===== src/rtl/obs_sched_pkg.sv =====
// Shared types and constants for the obstacle scheduler: FSM state encoding,
// LFSR seed/taps and the next-state helper used by the LFSR sub-module.
package obs_sched_pkg;

  typedef enum logic [2:0] {
    ST_IDLE   = 3'd0,
    ST_GAP    = 3'd1,
    ST_LAUNCH = 3'd2,
    ST_ACK    = 3'd3,
    ST_RUN    = 3'd4
  } state_e;

  localparam logic [15:0] LFSR_SEED = 16'hACE1;
  // Right-shifting Fibonacci form of x^16+x^14+x^13+x^11+1: feedback from bits 0,2,3,5.
  localparam logic [15:0] LFSR_TAPS = 16'h002D;
  localparam int NUM_OBS_DEF = 3;

  function automatic logic [15:0] lfsr_next(input logic [15:0] s);
    return {^(s & LFSR_TAPS), s[15:1]};
  endfunction

endpackage


===== src/rtl/obs_lfsr.sv =====
// Free-running 16-bit pseudo-random source; advances on every clock edge,
// including while the scheduler is idle.
module obs_lfsr
  import obs_sched_pkg::*;
(
  input  logic        clk,
  input  logic        rst,
  output logic [15:0] state
);

  logic [15:0] state_q;

  always_ff @(posedge clk or posedge rst) begin
    if (rst) begin
      state_q <= LFSR_SEED;
    end else begin
      state_q <= lfsr_next(state_q);
    end
  end

  assign state = state_q;

endmodule


===== src/rtl/obstacle_scheduler.sv =====
// Launches one obstacle renderer at a time after a random scroll gap.
// Define OBS_SPEEDUP_EN to shrink the minimum gap as launches accumulate.
module obstacle_scheduler
  import obs_sched_pkg::*;
#(
  parameter int NUM_OBS       = NUM_OBS_DEF,
  parameter int GAP_MIN       = 32,
  parameter int GAP_RAND_BITS = 6,
  parameter int GAP_FLOOR     = 12,
  parameter int ACK_TIMEOUT   = 15
) (
  input  logic               clk,
  input  logic               rst,
  input  logic               move_tick,
  input  logic               game_run,
  input  logic [NUM_OBS-1:0] finish,
  output logic [NUM_OBS-1:0] start,
  output logic [1:0]         active_id,
  output logic               busy,
  output logic [7:0]         launch_cnt,
  output logic               ack_err
);

  localparam int GW = $clog2(GAP_MIN + (1 << GAP_RAND_BITS));
  localparam int AW = $clog2(ACK_TIMEOUT + 1);

  state_e                     state_q, state_d;
  logic [GW-1:0]              gap_q, gap_d;
  logic [AW-1:0]              ack_q, ack_d;
  logic [1:0]                 sel_q, sel_d;
  logic [7:0]                 cnt_q, cnt_d;
  logic                       err_q, err_d;
  logic [15:0]                lfsr_s;
  logic [15:GAP_RAND_BITS]    unused_lfsr_hi_s;
  logic [GW-1:0]              eff_min_s;
  logic [GW-1:0]              reload_s;
  logic                       fin_sel_s;

  obs_lfsr u_lfsr (
    .clk   (clk),
    .rst   (rst),
    .state (lfsr_s)
  );

  assign unused_lfsr_hi_s = lfsr_s[15:GAP_RAND_BITS];

`ifdef OBS_SPEEDUP_EN
  always_comb begin
    int shrunk;
    shrunk = GAP_MIN - int'(cnt_q >> 3);
    if (shrunk < GAP_FLOOR) begin
      eff_min_s = GW'(GAP_FLOOR);
    end else begin
      eff_min_s = GW'(shrunk);
    end
  end
`else
  assign eff_min_s = GW'(GAP_MIN);
`endif

  assign reload_s = eff_min_s + GW'(lfsr_s[GAP_RAND_BITS-1:0]);

  // Only the selected renderer's finish flag matters; start is gated by game_run
  // so dropping the run level inside LAUNCH suppresses the pulse.
  always_comb begin
    fin_sel_s = 1'b0;
    start     = '0;
    for (int i = 0; i < NUM_OBS; i++) begin
      fin_sel_s = (sel_q == 2'(i)) ? finish[i] : fin_sel_s;
      start[i]  = (sel_q == 2'(i)) && (state_q == ST_LAUNCH) && game_run;
    end
  end

  always_comb begin
    state_d = state_q;
    gap_d   = gap_q;
    ack_d   = ack_q;
    sel_d   = sel_q;
    cnt_d   = cnt_q;
    err_d   = err_q;
    if (!game_run) begin
      state_d = ST_IDLE;
    end else begin
      case (state_q)
        ST_IDLE: begin
          state_d = ST_GAP;
          gap_d   = reload_s;
        end
        ST_GAP: begin
          if (gap_q == '0) begin
            state_d = ST_LAUNCH;
            sel_d   = 2'(int'(lfsr_s[1:0]) % NUM_OBS);
          end else if (move_tick) begin
            gap_d = gap_q - GW'(1);
          end else begin
            gap_d = gap_q;
          end
        end
        ST_LAUNCH: begin
          state_d = ST_ACK;
          ack_d   = '0;
          cnt_d   = (cnt_q == 8'hFF) ? cnt_q : cnt_q + 8'd1;
        end
        ST_ACK: begin
          if (!fin_sel_s) begin
            state_d = ST_RUN;
          end else if (ack_q == AW'(ACK_TIMEOUT - 1)) begin
            state_d = ST_GAP;
            gap_d   = reload_s;
            err_d   = 1'b1;
          end else begin
            ack_d = ack_q + AW'(1);
          end
        end
        ST_RUN: begin
          if (fin_sel_s) begin
            state_d = ST_GAP;
            gap_d   = reload_s;
          end else begin
            state_d = ST_RUN;
          end
        end
        default: state_d = ST_IDLE;
      endcase
    end
  end

  always_ff @(posedge clk or posedge rst) begin
    if (rst) begin
      state_q <= ST_IDLE;
      gap_q   <= '0;
      ack_q   <= '0;
      sel_q   <= 2'd0;
      cnt_q   <= 8'd0;
      err_q   <= 1'b0;
    end else begin
      state_q <= state_d;
      gap_q   <= gap_d;
      ack_q   <= ack_d;
      sel_q   <= sel_d;
      cnt_q   <= cnt_d;
      err_q   <= err_d;
    end
  end

  assign busy       = (state_q == ST_LAUNCH) || (state_q == ST_ACK) || (state_q == ST_RUN);
  assign active_id  = sel_q;
  assign launch_cnt = cnt_q;
  assign ack_err    = err_q;

endmodule


===== config.mk =====
export PLATFORM = asap7
export DESIGN_NAME = obstacle_scheduler
export DESIGN_NICKNAME = d
export VERILOG_FILES = /design/src/rtl/obs_sched_pkg.sv /design/src/rtl/obs_lfsr.sv /design/src/rtl/obstacle_scheduler.sv
export SDC_FILE = /design/constraint.sdc
export NUM_CORES = 1
export LEC_CHECK = 0
export BUFFER_PORTS_ARGS = -buffer_cell BUFx2_ASAP7_75t_R
export CAP_MARGIN = 10
export CORE_MARGIN = 3
export CORE_UTILIZATION = 45
export CORNER = BC
export CTS_BUF_LIST = BUFx4_ASAP7_75t_R
export DETAILED_ROUTE_END_ITERATION = 8
export PLACE_DENSITY = 0.78
export REMOVE_ABC_BUFFERS = 1
export SLEW_MARGIN = 20
export SYNTH_ARGS = -nofsm -noshare
export SYNTH_HDL_FRONTEND = slang
export SYNTH_SLANG_ARGS = --single-unit

===== constraint.sdc =====
# times in ps, capacitances in fF
create_clock -name clk -period 210 [get_ports clk]
set_clock_uncertainty 15 [all_clocks]
set_input_delay 21 -clock clk [delete_from_list [all_inputs] [get_ports clk]]
set_output_delay 21 -clock clk [all_outputs]
set_load 2 [all_outputs]

==> Word level (Yosys, flattened, before mapping) <==
Cells that the tools add are included.
{ "totals": {"register_bits": 41, "latchBits": 0, "ramBits": 0, "mem_bits_ro": 0, "inputBits": 7, "output_inout_bits": 15, "word_cells": 67, "memories": 0} }
{ "classes": {"n_addsub": 4, "multipliers": 0, "n_div": 1, "order_cmp": 0, "eq_ne": 16, "shifts": 0, "muxes": 18, "bitwise_logic": 1, "n_reduce_logical": 20} }
{ "op_table": {"columns": ["op", "n"], "rows": [
  ["$mux 7", 5],
  ["$mod 3x3->32 const B", 1],
  ["$pmux 7 s4", 1],
  ["$reduce_xor 16->1", 1],
  ["$mux 3", 5],
  ["$pmux 3 s5", 1],
  ["$ne 2x2->1 const B", 6],
  ["$add 8x1->8 const B", 1],
  ["$eq 8x8->1 const B", 1],
  ["$mux 4", 2],
  ["$pmux 4 s2", 1],
  ["$reduce_and 4->1", 2],
  ["$add 6x6->7 const A", 1],
  ["$logic_not 7->1", 1],
  ["$reduce_and 7->1", 1],
  ["$sub 7x1->7 const B", 1],
  ["$eq 3x2->1 const B", 2],
  ["$logic_and 1x1->1", 6],
  ["$reduce_and 3->1", 2],
  ["$add 4x1->4 const B", 1],
  ["$eq 4x4->1 const B", 1],
  ["$ne 4x4->1 const B", 1],
  ["$reduce_bool 4->1", 1],
  ["$eq 3x1->1 const B", 1],
  ["11 further kinds", 14]
]} }

==> Logic depth before layout (Yosys ltp) <==
Gate-level depths: netlist of run 1.
{ "logic_depth": {"ltp_word": 7, "mapped_depth": 8, "ltp_nobuf": 6} }

==> Modules after synthesis <==
Synthesis of run 1 repeated with hierarchy kept, for this count alone.
{ "hier_totals": {"cells_unflattened": 207, "area_unflattened_um2": 30.603} }
{ "modules_own_cells": {"columns": ["module", "n_inst", "cells_per_inst", "area_per_inst_um2", "seq_area_each_um2"], "rows": [
  ["obstacle_scheduler", 1, 170, 23.226, 9.477],
  ["obs_lfsr", 1, 37, 7.377, 6.065]
]} }

==> Worst setup path before layout of run 1 <==
Ideal clock, no wire load.
{ "synth_timing": {"kind": "reg2reg", "from": "register gap_q[3]", "to": "register gap_q[1]", "setup_time_ps": 14.6, "t_arrival_ps": 195.7, "required_ps": 180.4, "setup_slack_ps": -15.3, "stages_incl_launch_ff": 8, "path_buffers": 1, "period_less_slack_ps": 225.3, "cell_sequence": "DFFASRHQNx1 AND5x2 AND3x2 OA21x2 OR4x2 BUFx6f NAND2x1 OA21x2"} }
{ "synth_via": {"elab_chain_len": 3} }
{ "synth_rtl": {"columns": ["element", "line", "source"], "rows": [
  ["from (decl)", "obstacle_scheduler.sv:28", "logic [GW-1:0] gap_q, gap_d;"],
  ["from (signal assigned)", "obstacle_scheduler.sv:138", "gap_q <= gap_d;"],
  ["$logic_not 7->1", "obstacle_scheduler.sv:90", "if (gap_q == '0) begin"],
  ["$ne 2x2->1 (no source line)", null, null],
  ["$reduce_and 7->1 (no source line)", null, null]
]} }
No other way between the ends.
A chain may end at the register's enable or synchronous reset.

==> Worst setup path after layout of run 1 <==
{ "layout_timing": {"from": "register sel_q[0], in the netlist active_id[0]", "to": "register gap_q[0]"} }
{ "layout_via": {"elab_chain_len": 6, "word_cells_on_any_way": 9, "cone_classes": "4 x eq/ne; 3 x mux; 2 x reduce/logical"} }
{ "layout_rtl": {"columns": ["element", "line", "source"], "rows": [
  ["from (decl)", "obstacle_scheduler.sv:30", "logic [1:0] sel_q, sel_d;"],
  ["from (signal assigned)", "obstacle_scheduler.sv:140", "sel_q <= sel_d;"],
  ["$logic_not 2->1", "obstacle_scheduler.sv:69", "fin_sel_s = (sel_q == 2'(i)) ? finish[i] : fin_sel_s;"],
  ["$mux 1 (2 in a row)", "obstacle_scheduler.sv:69", null],
  ["$mux 1 (*)", "obstacle_scheduler.sv:69", null],
  ["$ne 2x2->1 (no source line)", null, null],
  ["$reduce_and 7->1 (no source line) (*)", null, null]
]} }
Mark *: on every way between the ends. The rest lies on a longest branch, timed or not.

==> impl_metrics.yaml, run 1 <==
floorplan:
  core_area_um2: 64.27
  start_util_pct: 47.69
  num_rows: 29
  io_pins: 22
  die_x_um: 14.25
  fp.dieH_um: 14.25
  die_area_um2: 203.1
clock_tree:
  clock_path_buffers: 2
  tritoncts: "done"
  ctsRootBufferMaster: "BUFx4"
  h-tree-depth: 2
  numCtsBuffers: 5
  clkSinkCount: 41
  clk_pin_slew_worst_paths_ps: 19
  clk_latency_ps: 43
flow_run:
  maxCapViolations: 0
worst_setup_path:
  critPathLaunchType: "flip-flop"
  rrSetupSlack_ps: -10
  r2r_cells: 8
  worstSetupPathType: "flip-flop to flip-flop"
  worstPathRequired_ps: 226
  crit_fanout: 5
  path_cells: "BUFx3 -> AND2x4 -> AO21x1 -> AOI221x1 -> OR4x2 -> BUFx6f -> AO21x1 -> AOI22x1"
  crit_path_frequent_cell: "AO21x1"
  arrival_ps: 236
  critPathTopFamily: "compound AO/OA/AOI/OAI gates"
  path_depth: 8
  cp_slowest_cell: "DFFASRHQNx1"
  max_stage_delay_ps: 50
  path_buf_inv: 2
  end_kind: "flip-flop"
sta:
  worstMarginPinSlew_ps: 108.5
  tns_ps: -56.68
  setup_viol: 7
  max_freq_mhz: 4541
  finalHoldViolations: 0
  max_slew_margin_pct: 66.11
  layout_min_cycle_time_ps: 220.2
  final.period_utilization_pct: 104.9
  post-route-worst-setup-slack_ps: -10.23
  rsz0062_at_grt: "true"
  maxSlewViolCount: 0
cells_and_area:
  nets: 322
  layout.cells.non_filler: 374
  final_cell_area_um2: 40.12
  final_layout_size_suffix_gt1_share_pct: 39.56
  diodes: 0
  areaGrowthSynthToFinish_pct: 30.92
  final_core_util_pct: 62.43
  final_cell_mix: "DFFASRHQNx1 (41), TIEHIx1 (41), BUFx3 (40)"
pwr:
  p_seq_share_pct: 29.5
  vdd_drop_max_uv: 6027
  switching_share_pct: 37.61
  p_comb_share_pct: 56.1
  powerDensity_nw_per_um2: 29660
  total_leakage_power_uw: 0.02132
  p_sw_uw: 447.6
  clkPwrFrac_pct: 14.4
  p_int_uw: 742.4
logic_synthesis:
  yosysWarnings: 1
  async_flop_share_pct: 100.0
  synthCells: 208
  yosysSeqAreaShare_pct: 50.71
  netlist_area_um2: 30.65
  ys_seq_elements: 41
  synth_area_per_cell_um2: 0.1473
  yosysUniqueCellTypes: 30
  synth_top_flop_cell: "DFFASRHQNx1"
detailed_routing:
  drt-m2-wl_um: 240
  firstDrtPassIters: 4
  drc: 0
  drt_iter0_drc: 42
  dr_wl_m3_um: 305
  routedWlPerCell_um: 1.615
  vias: 2155
  avgViaCountPerCell: 5.762
  ant_nets: 0
  wl_m4_um: 45
  drt_wl_total_um: 604
place:
  place_area_um2: 37.91
  hpwl_um: 456.7
  gp_congestion: 0.5448
  place.port_buffers: 21
  dpl.cell_count: 354
  pre_cts_slack_ps: -20.16
grt:
  grt_max_degree: 16
  grt_pass1_wl_um: 1001
  gr-total-overflow: 0
  grt_pass1_vias: 2133
  grtUsageTotal_pct: 3.692
worst_hold_path:
  min_path_cells: 5
  min_path_type: "input pin to flip-flop"
outcome:
  status: "complete, but fails checks"
  violations: "setup timing"
[cell type report]
class | count | area [um^2]
multi-input cells | 121 | 12.99
repair buffers | 66 | 5.584
fillers | 326 | 24.14
well taps | 58 | 1.691
clock inverters | 3 | 0.2479
inverters | 39 | 1.764
tie cells | 41 | 1.793
flip-flops and latches | 41 | 15.54
clock buffers | 5 | 0.5103
[power groups by stage]
stage	Clock [uW]	Combinational (uW)	Sequential, uW
finish	171	667	352
CTS	174	663	352
detailed placement	0	626	360
floorplan	0	396	402
global placement	0	614	358
global route	183	697	355
[worst paths after layout]
| kind | from | to |
|---|---|---|
| max in group asynchronous | rst | state_q[0] |
| min in group asynchronous | rst | u_lfsr.state[12] |
| setup reg to reg | active_id[0] | gap_q[0] |
| hold / removal | finish[1] | ack_err |
| setup / recovery | active_id[0] | gap_q[0] |
| hold reg to reg | u_lfsr.state[8] | u_lfsr.state[7] |
[per-layer routing]
layer / global-route usage, % / part of all wire [%] / vias up
M2: 8.324 / 40 / 1187
M5: 0.9231 / 2.2 / 0
M7: 0 / 0 / -
M6: 0 / 0 / 0
M4: 1.079 / 7.5 / 13
M1: - / - / 846
M3: 7.469 / 50 / 109
[state kept, by name, indices dropped and copies added (netlist names)]
| register | count |
|---|---|
| active_id | 2 |
| gap_q | 7 |
| ack_q | 4 |
| u_lfsr.state | 16 |
| ack_err | 1 |
| state_q | 3 |
| launch_cnt | 8 |
[cell usage after synthesis, types with 5 or more instances]
cell | n | area share (%)
DFFASRHQNx1 | 41 | 51
INVx1 | 36 | 5.1
AO21x1 | 16 | 4.6
AND3x1 | 15 | 4.3
NAND2x1 | 15 | 4.3
AND2x2 | 13 | 3.7
OA21x2 | 12 | 4.0
XNOR2x2 | 10 | 5.2
OAI21x1 | 6 | 2.3
NOR2x1 | 5 | 1.4
[per-stage QoR]
| stage | power (uW) | hold WS, ps |
|---|---|---|
| 2_1_floorplan | 798.2 | 9.798 |
| 3_3_place_gp | 972.0 | 16.25 |
| 3_5_place_dp | 985.2 | 16.56 |
| 4_1_cts | 1189 | 4.403 |
| 5_1_grt | 1235 | 6.657 |
| 6_report | 1190 | 5.053 |
[repair_timing]
action                                  in CTS  in global routing
endpoints found under the setup margin      10                 16
hold buffers                                 4                  0
resized for setup                            5                  9
setup buffers                                9                  0
cloned                                       1                  0
pin swaps                                    9                  6
hold endpoints to repair                    16                  0
[cells by family (layout without fill, tap and decap cells)]
family	Yosys count	after routing	synth area share [%]
xor+xnor	12	12	6.280
buf+inv	45	113	7.659
other cells	1	41	0.1427
flops	41	41	50.71
simple gates	65	65	19.89
compound gates	44	44	15.32
[worst reg2reg max path, delay by kind of cell (launching register included)]
| kind | cells | stage delay, ps |
|---|---|---|
| DFF | 1 | 50 |
| buffers and inverters | 2 | 36 |
| and+or+nand+nor | 2 | 52 |
| AOI/OAI and AO/OA | 4 | 56 |
(Power assumes the default switching activity.)
==> inputs of run 2 (changes only) <==
--- a/config.mk
+++ b/config.mk
@@ -14,7 +14,8 @@
 export DETAILED_ROUTE_END_ITERATION = 8
 export PLACE_DENSITY = 0.78
 export REMOVE_ABC_BUFFERS = 1
-export SLEW_MARGIN = 20
+export SETUP_SLACK_MARGIN = 15.0
+export SLEW_MARGIN = 30
 export SYNTH_ARGS = -nofsm -noshare
 export SYNTH_HDL_FRONTEND = slang
 export SYNTH_SLANG_ARGS = --single-unit
==> run 2 against run 1 <==
Compared with the run above:
- the flow still finishes with violations (setup timing)
- final cell count up 2.9%
- global-route usage is 0.092 points higher
- sequential share of layout area fell by 1.5 points
- count of clock-buffer cells in the layout unchanged
- flip-flop and latch count did not move
- largest power group unchanged
- wire length grew 9.8%
- first-iteration DRC count rose by 9.5%
==> impl_metrics.yaml, run 2 (synthesized netlist as in run 1, its figures left out) <==
outcome:
  status: "complete, but fails checks"
  violations: "setup timing"
detailed_routing:
  firstDrtPassIters: 4
  ant_nets: 0
  vias: 2247
  drt_iter0_drc: 46
  avgViaCountPerCell: 5.836
  drc: 0
  drt_wl_total_um: 663
  routedWlPerCell_um: 1.722
cells_and_area:
  final_layout_size_suffix_gt1_share_pct: 41.59
  areaGrowthSynthToFinish_pct: 36.30
  multiInputGateArea_um2: 13.19
  largest_reg_flops: 16
  final-seq-area_um2: 15.54
  nets: 333
  diodes: 0
  num-fill-cells: 306
  final_cell_area_um2: 41.77
  final_cell_mix: "BUFx3 (44), DFFASRHQNx1 (41), TIEHIx1 (41)"
  final_common_cell: "BUFx3"
pwr:
  powerDensity_nw_per_um2: 29780
  switching_share_pct: 37.50
  p_seq_share_pct: 28.2
  vdd_drop_max_uv: 6217
  p_sw_uw: 466.5
  p_int_uw: 777.5
  total_leakage_power_uw: 0.02344
  p_comb_share_pct: 57.9
  clkPwrFrac_pct: 13.9
  power_uw: 1244
grt:
  grt_use_m4_pct: 1.098
  grt_pass1_wl_um: 1027
  grt_max_degree: 16
  grtUsageTotal_pct: 3.784
  m3_usage_pct: 7.685
  gr-total-overflow: 0
  use_m2_pct: 8.523
  grt_pass1_vias: 2191
  top_usage_layer: "M2"
clock_tree:
  clkSinkCount: 41
  clock_path_buffers: 2
  clk_latency_ps: 43
  ctsRootBufferMaster: "BUFx4"
  numCtsBuffers: 5
  h-tree-depth: 2
  clk_pin_slew_worst_paths_ps: 20
  tritoncts: "done"
worst_setup_path:
  worstSetupPathType: "flip-flop to flip-flop"
  critPathLaunchType: "flip-flop"
  arrival_ps: 242
  crit_fanout: 5
  end_kind: "flip-flop"
  worstPathRequired_ps: 226
sta:
  post-route-worst-setup-slack_ps: -15.93
  max_slew_margin_pct: 65.97
  final.period_utilization_pct: 107.6
  rsz0062_at_grt: "true"
  finalHoldWorstSlack_ps: 5.855
  worstMarginPinSlew_ps: 108.9
  tns_ps: -120.7
  layout_min_cycle_time_ps: 225.9
  finalHoldViolations: 0
  maxSlewViolCount: 0
  max_freq_mhz: 4426
  setup_viol: 12
place:
  place_area_um2: 37.91
  place.port_buffers: 21
  gp_congestion: 0.5448
  hpwl_um: 456.7
  pre_cts_slack_ps: -20.16
floorplan:
  start_util_pct: 47.69
  fp.dieH_um: 14.25
  die_area_um2: 203.1
  die_x_um: 14.25
  core_area_um2: 64.27
  io_pins: 22
  num_rows: 29
flow_run:
  maxCapViolations: 0
worst_hold_path:
  min_path_type: "input pin to flip-flop"
## run 2: repair_timing
action | 4_1_cts | 5_1_grt
pin swaps | 19 | 16
gates resized for setup | 16 | 10
setup endpoints to repair | 19 | 22
hold endpoints to repair | 17 | 0
setup buffers | 15 | 3
cloned | 1 | 0
hold buffers | 4 | 0
## run 2: area by class of cell
class,instances,area share (%)
well taps,58,4.049
repair buffers,77,16.82
inverters,39,4.223
tie cells,41,4.293
flip-flops and latches,41,37.21
multi-input cells,121,31.59
clock buffers,5,1.222
clock inverters,3,0.5934
## run 2: worst paths after layout
check                                 from         endpoint  slack (ps)  cells after the start
max                           active_id[0]         gap_q[0]         -16                      8
min                              finish[1]          ack_err           6                      5
max reg2reg                   active_id[0]         gap_q[0]         -16                      8
min reg2reg                u_lfsr.state[8]  u_lfsr.state[7]          14                      1
max in group asynchronous              rst       state_q[0]         107                      5
min in group asynchronous              rst    launch_cnt[7]           8                      4
## run 2: power groups by stage
stage                     registers [uW]  logic, uW  clock network, uW
after detailed placement             360        626                  0
after floorplan                      402        396                  0
after global routing                 355        747                183
final                                351        720                173
after global placement               358        614                  0
after CTS                            351        692                174
## run 2: per-stage QoR
stage               std cells  util (%)
floorplan                 242         -
global placement          354     58.98
detailed placement        354     58.98
CTS                       382     63.77
global route              385     65.00
finish                    385     65.00
## run 2: worst max-delay path, cell delays in order, from the launching register on
cell,delay [ps]
DFFASRHQNx1,51
BUFx3,18
AND2x4,14
AO21x1,15
AOI221x1,15
OR4x2,39
BUFx6f,17
AO21x1,18
AOI22x1,11
## run 2: layer usage
metal	wire (um)	vias up
M1	-	868
M7	0	-
M2	249	1236
M3	349	128
M5	14	0
M4	49	15
M6	0	0
==> inputs of run 3 (changes only) <==
--- a/config.mk
+++ b/config.mk
@@ -7,12 +7,15 @@
 export LEC_CHECK = 0
 export BUFFER_PORTS_ARGS = -buffer_cell BUFx2_ASAP7_75t_R
 export CAP_MARGIN = 10
+export CELL_PAD_IN_SITES_DETAIL_PLACEMENT = 0
+export CELL_PAD_IN_SITES_GLOBAL_PLACEMENT = 1
 export CORE_MARGIN = 3
 export CORE_UTILIZATION = 45
 export CORNER = BC
 export CTS_BUF_LIST = BUFx4_ASAP7_75t_R
 export DETAILED_ROUTE_END_ITERATION = 8
-export PLACE_DENSITY = 0.78
+export HOLD_SLACK_MARGIN = 6.0
+export PLACE_DENSITY = 0.91
 export REMOVE_ABC_BUFFERS = 1
 export SETUP_SLACK_MARGIN = 15.0
 export SLEW_MARGIN = 30
==> run 3 against run 2 <==
Compared with the run above:
- the run still ends with setup timing unresolved
- global-route usage shrank 0.11 points
- critical path depth fell by 2
- critical endpoint is now gap_q[5]
- wire length decreased by 4.8%
- die area stayed put
- via count about the same
- total power grew 1.0%
- clock power hardly changed
- sequential share of layout area shrank 0.26 points
- register-to-register slack better by 6 ps
- largest power group unchanged
- worst hold slack better by 3.5 ps
==> impl_metrics.yaml, run 3 (synthesized netlist as in run 1, its figures left out) <==
sta:
  maxSlewViolCount: 0
  post-route-worst-setup-slack_ps: -9.863
  finalHoldViolations: 0
  rsz0062_at_grt: "true"
  final.period_utilization_pct: 104.7
  max_freq_mhz: 4548
  setup_viol: 10
  layout_min_cycle_time_ps: 219.9
  worstMarginPinSlew_ps: 109.5
  max_slew_margin_pct: 65.77
pwr:
  power_uw: 1257
  total_leakage_power_uw: 0.02355
  powerDensity_nw_per_um2: 29880
  vdd_drop_max_uv: 7313
detailed_routing:
  drt-m2-wl_um: 256
  dr_wl_m3_um: 320
  drt_wl_total_um: 631
  avgViaCountPerCell: 5.781
  vias: 2249
  firstDrtPassIters: 2
  drc: 0
  routedWlPerCell_um: 1.622
  top_layer: "M5"
  wl_m4_um: 40
  ant_nets: 0
  drt_iter0_drc: 32
floorplan:
  fp.dieH_um: 14.25
  die_area_um2: 203.1
  num_rows: 29
  start_util_pct: 47.69
  io_pins: 22
  core_area_um2: 64.27
  die_x_um: 14.25
place:
  pre_cts_slack_ps: -19.24
  dpl.cell_count: 351
  place_area_um2: 37.70
  hpwl_um: 440.9
  place.port_buffers: 21
  gp_congestion: 0.5332
cells_and_area:
  num-fill-cells: 326
  final_layout_size_suffix_gt1_share_pct: 43.20
  nets: 337
  layout.cells.non_filler: 389
  final_cell_area_um2: 42.06
  areaGrowthSynthToFinish_pct: 37.25
  largest_reg_flops: 16
  final_core_util_pct: 65.45
  final_cell_mix: "BUFx3 (51), DFFASRHQNx1 (41), TIEHIx1 (41)"
  final-seq-area_um2: 15.54
  diodes: 0
  final_common_cell: "BUFx3"
  multiInputGateArea_um2: 13.47
clock_tree:
  numCtsBuffers: 5
  clk_latency_ps: 43
  tritoncts: "done"
  ctsRootBufferMaster: "BUFx4"
  clk_pin_slew_worst_paths_ps: 19
  clkSinkCount: 41
  h-tree-depth: 2
  clock_path_buffers: 2
grt:
  grt_pass1_wl_um: 1003
  grtUsageTotal_pct: 3.673
  grt_max_degree: 42
  grt_pass1_vias: 2105
  gr-total-overflow: 0
outcome:
  violations: "setup timing"
  status: "complete, but fails checks"
flow_run:
  maxCapViolations: 0
worst_setup_path:
  worstPathRequired_ps: 224
  critPathLaunchType: "flip-flop"
  worstSetupPathType: "flip-flop to flip-flop"
  crit_fanout: 7
  end_kind: "flip-flop"
  arrival_ps: 234
worst_hold_path:
  min_path_type: "input pin to flip-flop"
run 3: cell types whose count changed in the layout (fill, tap and decap cells not counted), moves of 2 or more:
cell	delta
BUFx3	+7
AND3x4	+2
INVx1	-2
INVx2	+2
BUFx6f	-4
run 3: worst max-delay path, cell delays in order, from the launching register on:
cell	delay, ps
DFFASRHQNx1	48
INVx2	11
OR5x1	37
OA21x2	21
OR4x2	42
NAND2x1	13
OA21x2	17
run 3: final timing paths:
path | from | to | slack, ps | depth (start not counted)
max | ack_q[0] | gap_q[5] | -10 | 6
min | game_run | state_q[2] | 9 | 5
max reg2reg | ack_q[0] | gap_q[5] | -10 | 6
min reg2reg | u_lfsr.state[9] | u_lfsr.state[8] | 15 | 1
max in group asynchronous | rst | u_lfsr.state[15] | 113 | 5
min in group asynchronous | rst | launch_cnt[2] | 12 | 5
run 3: cell type report:
type	instances	area share, %
flip-flops and latches	41	36.95
tie cells	41	4.263
inverters	39	4.263
multi-input cells	122	32.03
clock inverters	3	0.5893
repair buffers	80	16.67
clock buffers	5	1.213
well taps	58	4.021
run 3: timing repair:
item | CTS | global route
resized for setup | 13 | 10
setup buffers | 12 | 11
gates cloned | 1 | 0
setup endpoints to repair | 21 | 25
endpoints found under the hold margin | 39 | 0
hold buffers | 6 | 0
pin swaps | 17 | 11
run 3: metal layers:
metal	track usage [%]	vias to the layer above
M2	8.372	1253
M1	-	879
M7	0	-
M3	7.397	102
M4	0.9847	15
M6	0	0
M5	0.9423	0
run 3: where the power goes:
group	leakage, uW	switching, uW	internal, uW
sequential	0.00439	43.8	306
combinational	0.0186	318	418
clock	0.000560	105	65.8
run 3: metrics by stage:
step,hold WS [ps],TNS (ps)
2_1_floorplan,9.798,-115.3
3_3_place_gp,16.13,-88.50
3_5_place_dp,16.70,-112.3
4_1_cts,8.313,-55.79
5_1_grt,10.05,-139.7
6_report,9.387,-82.90
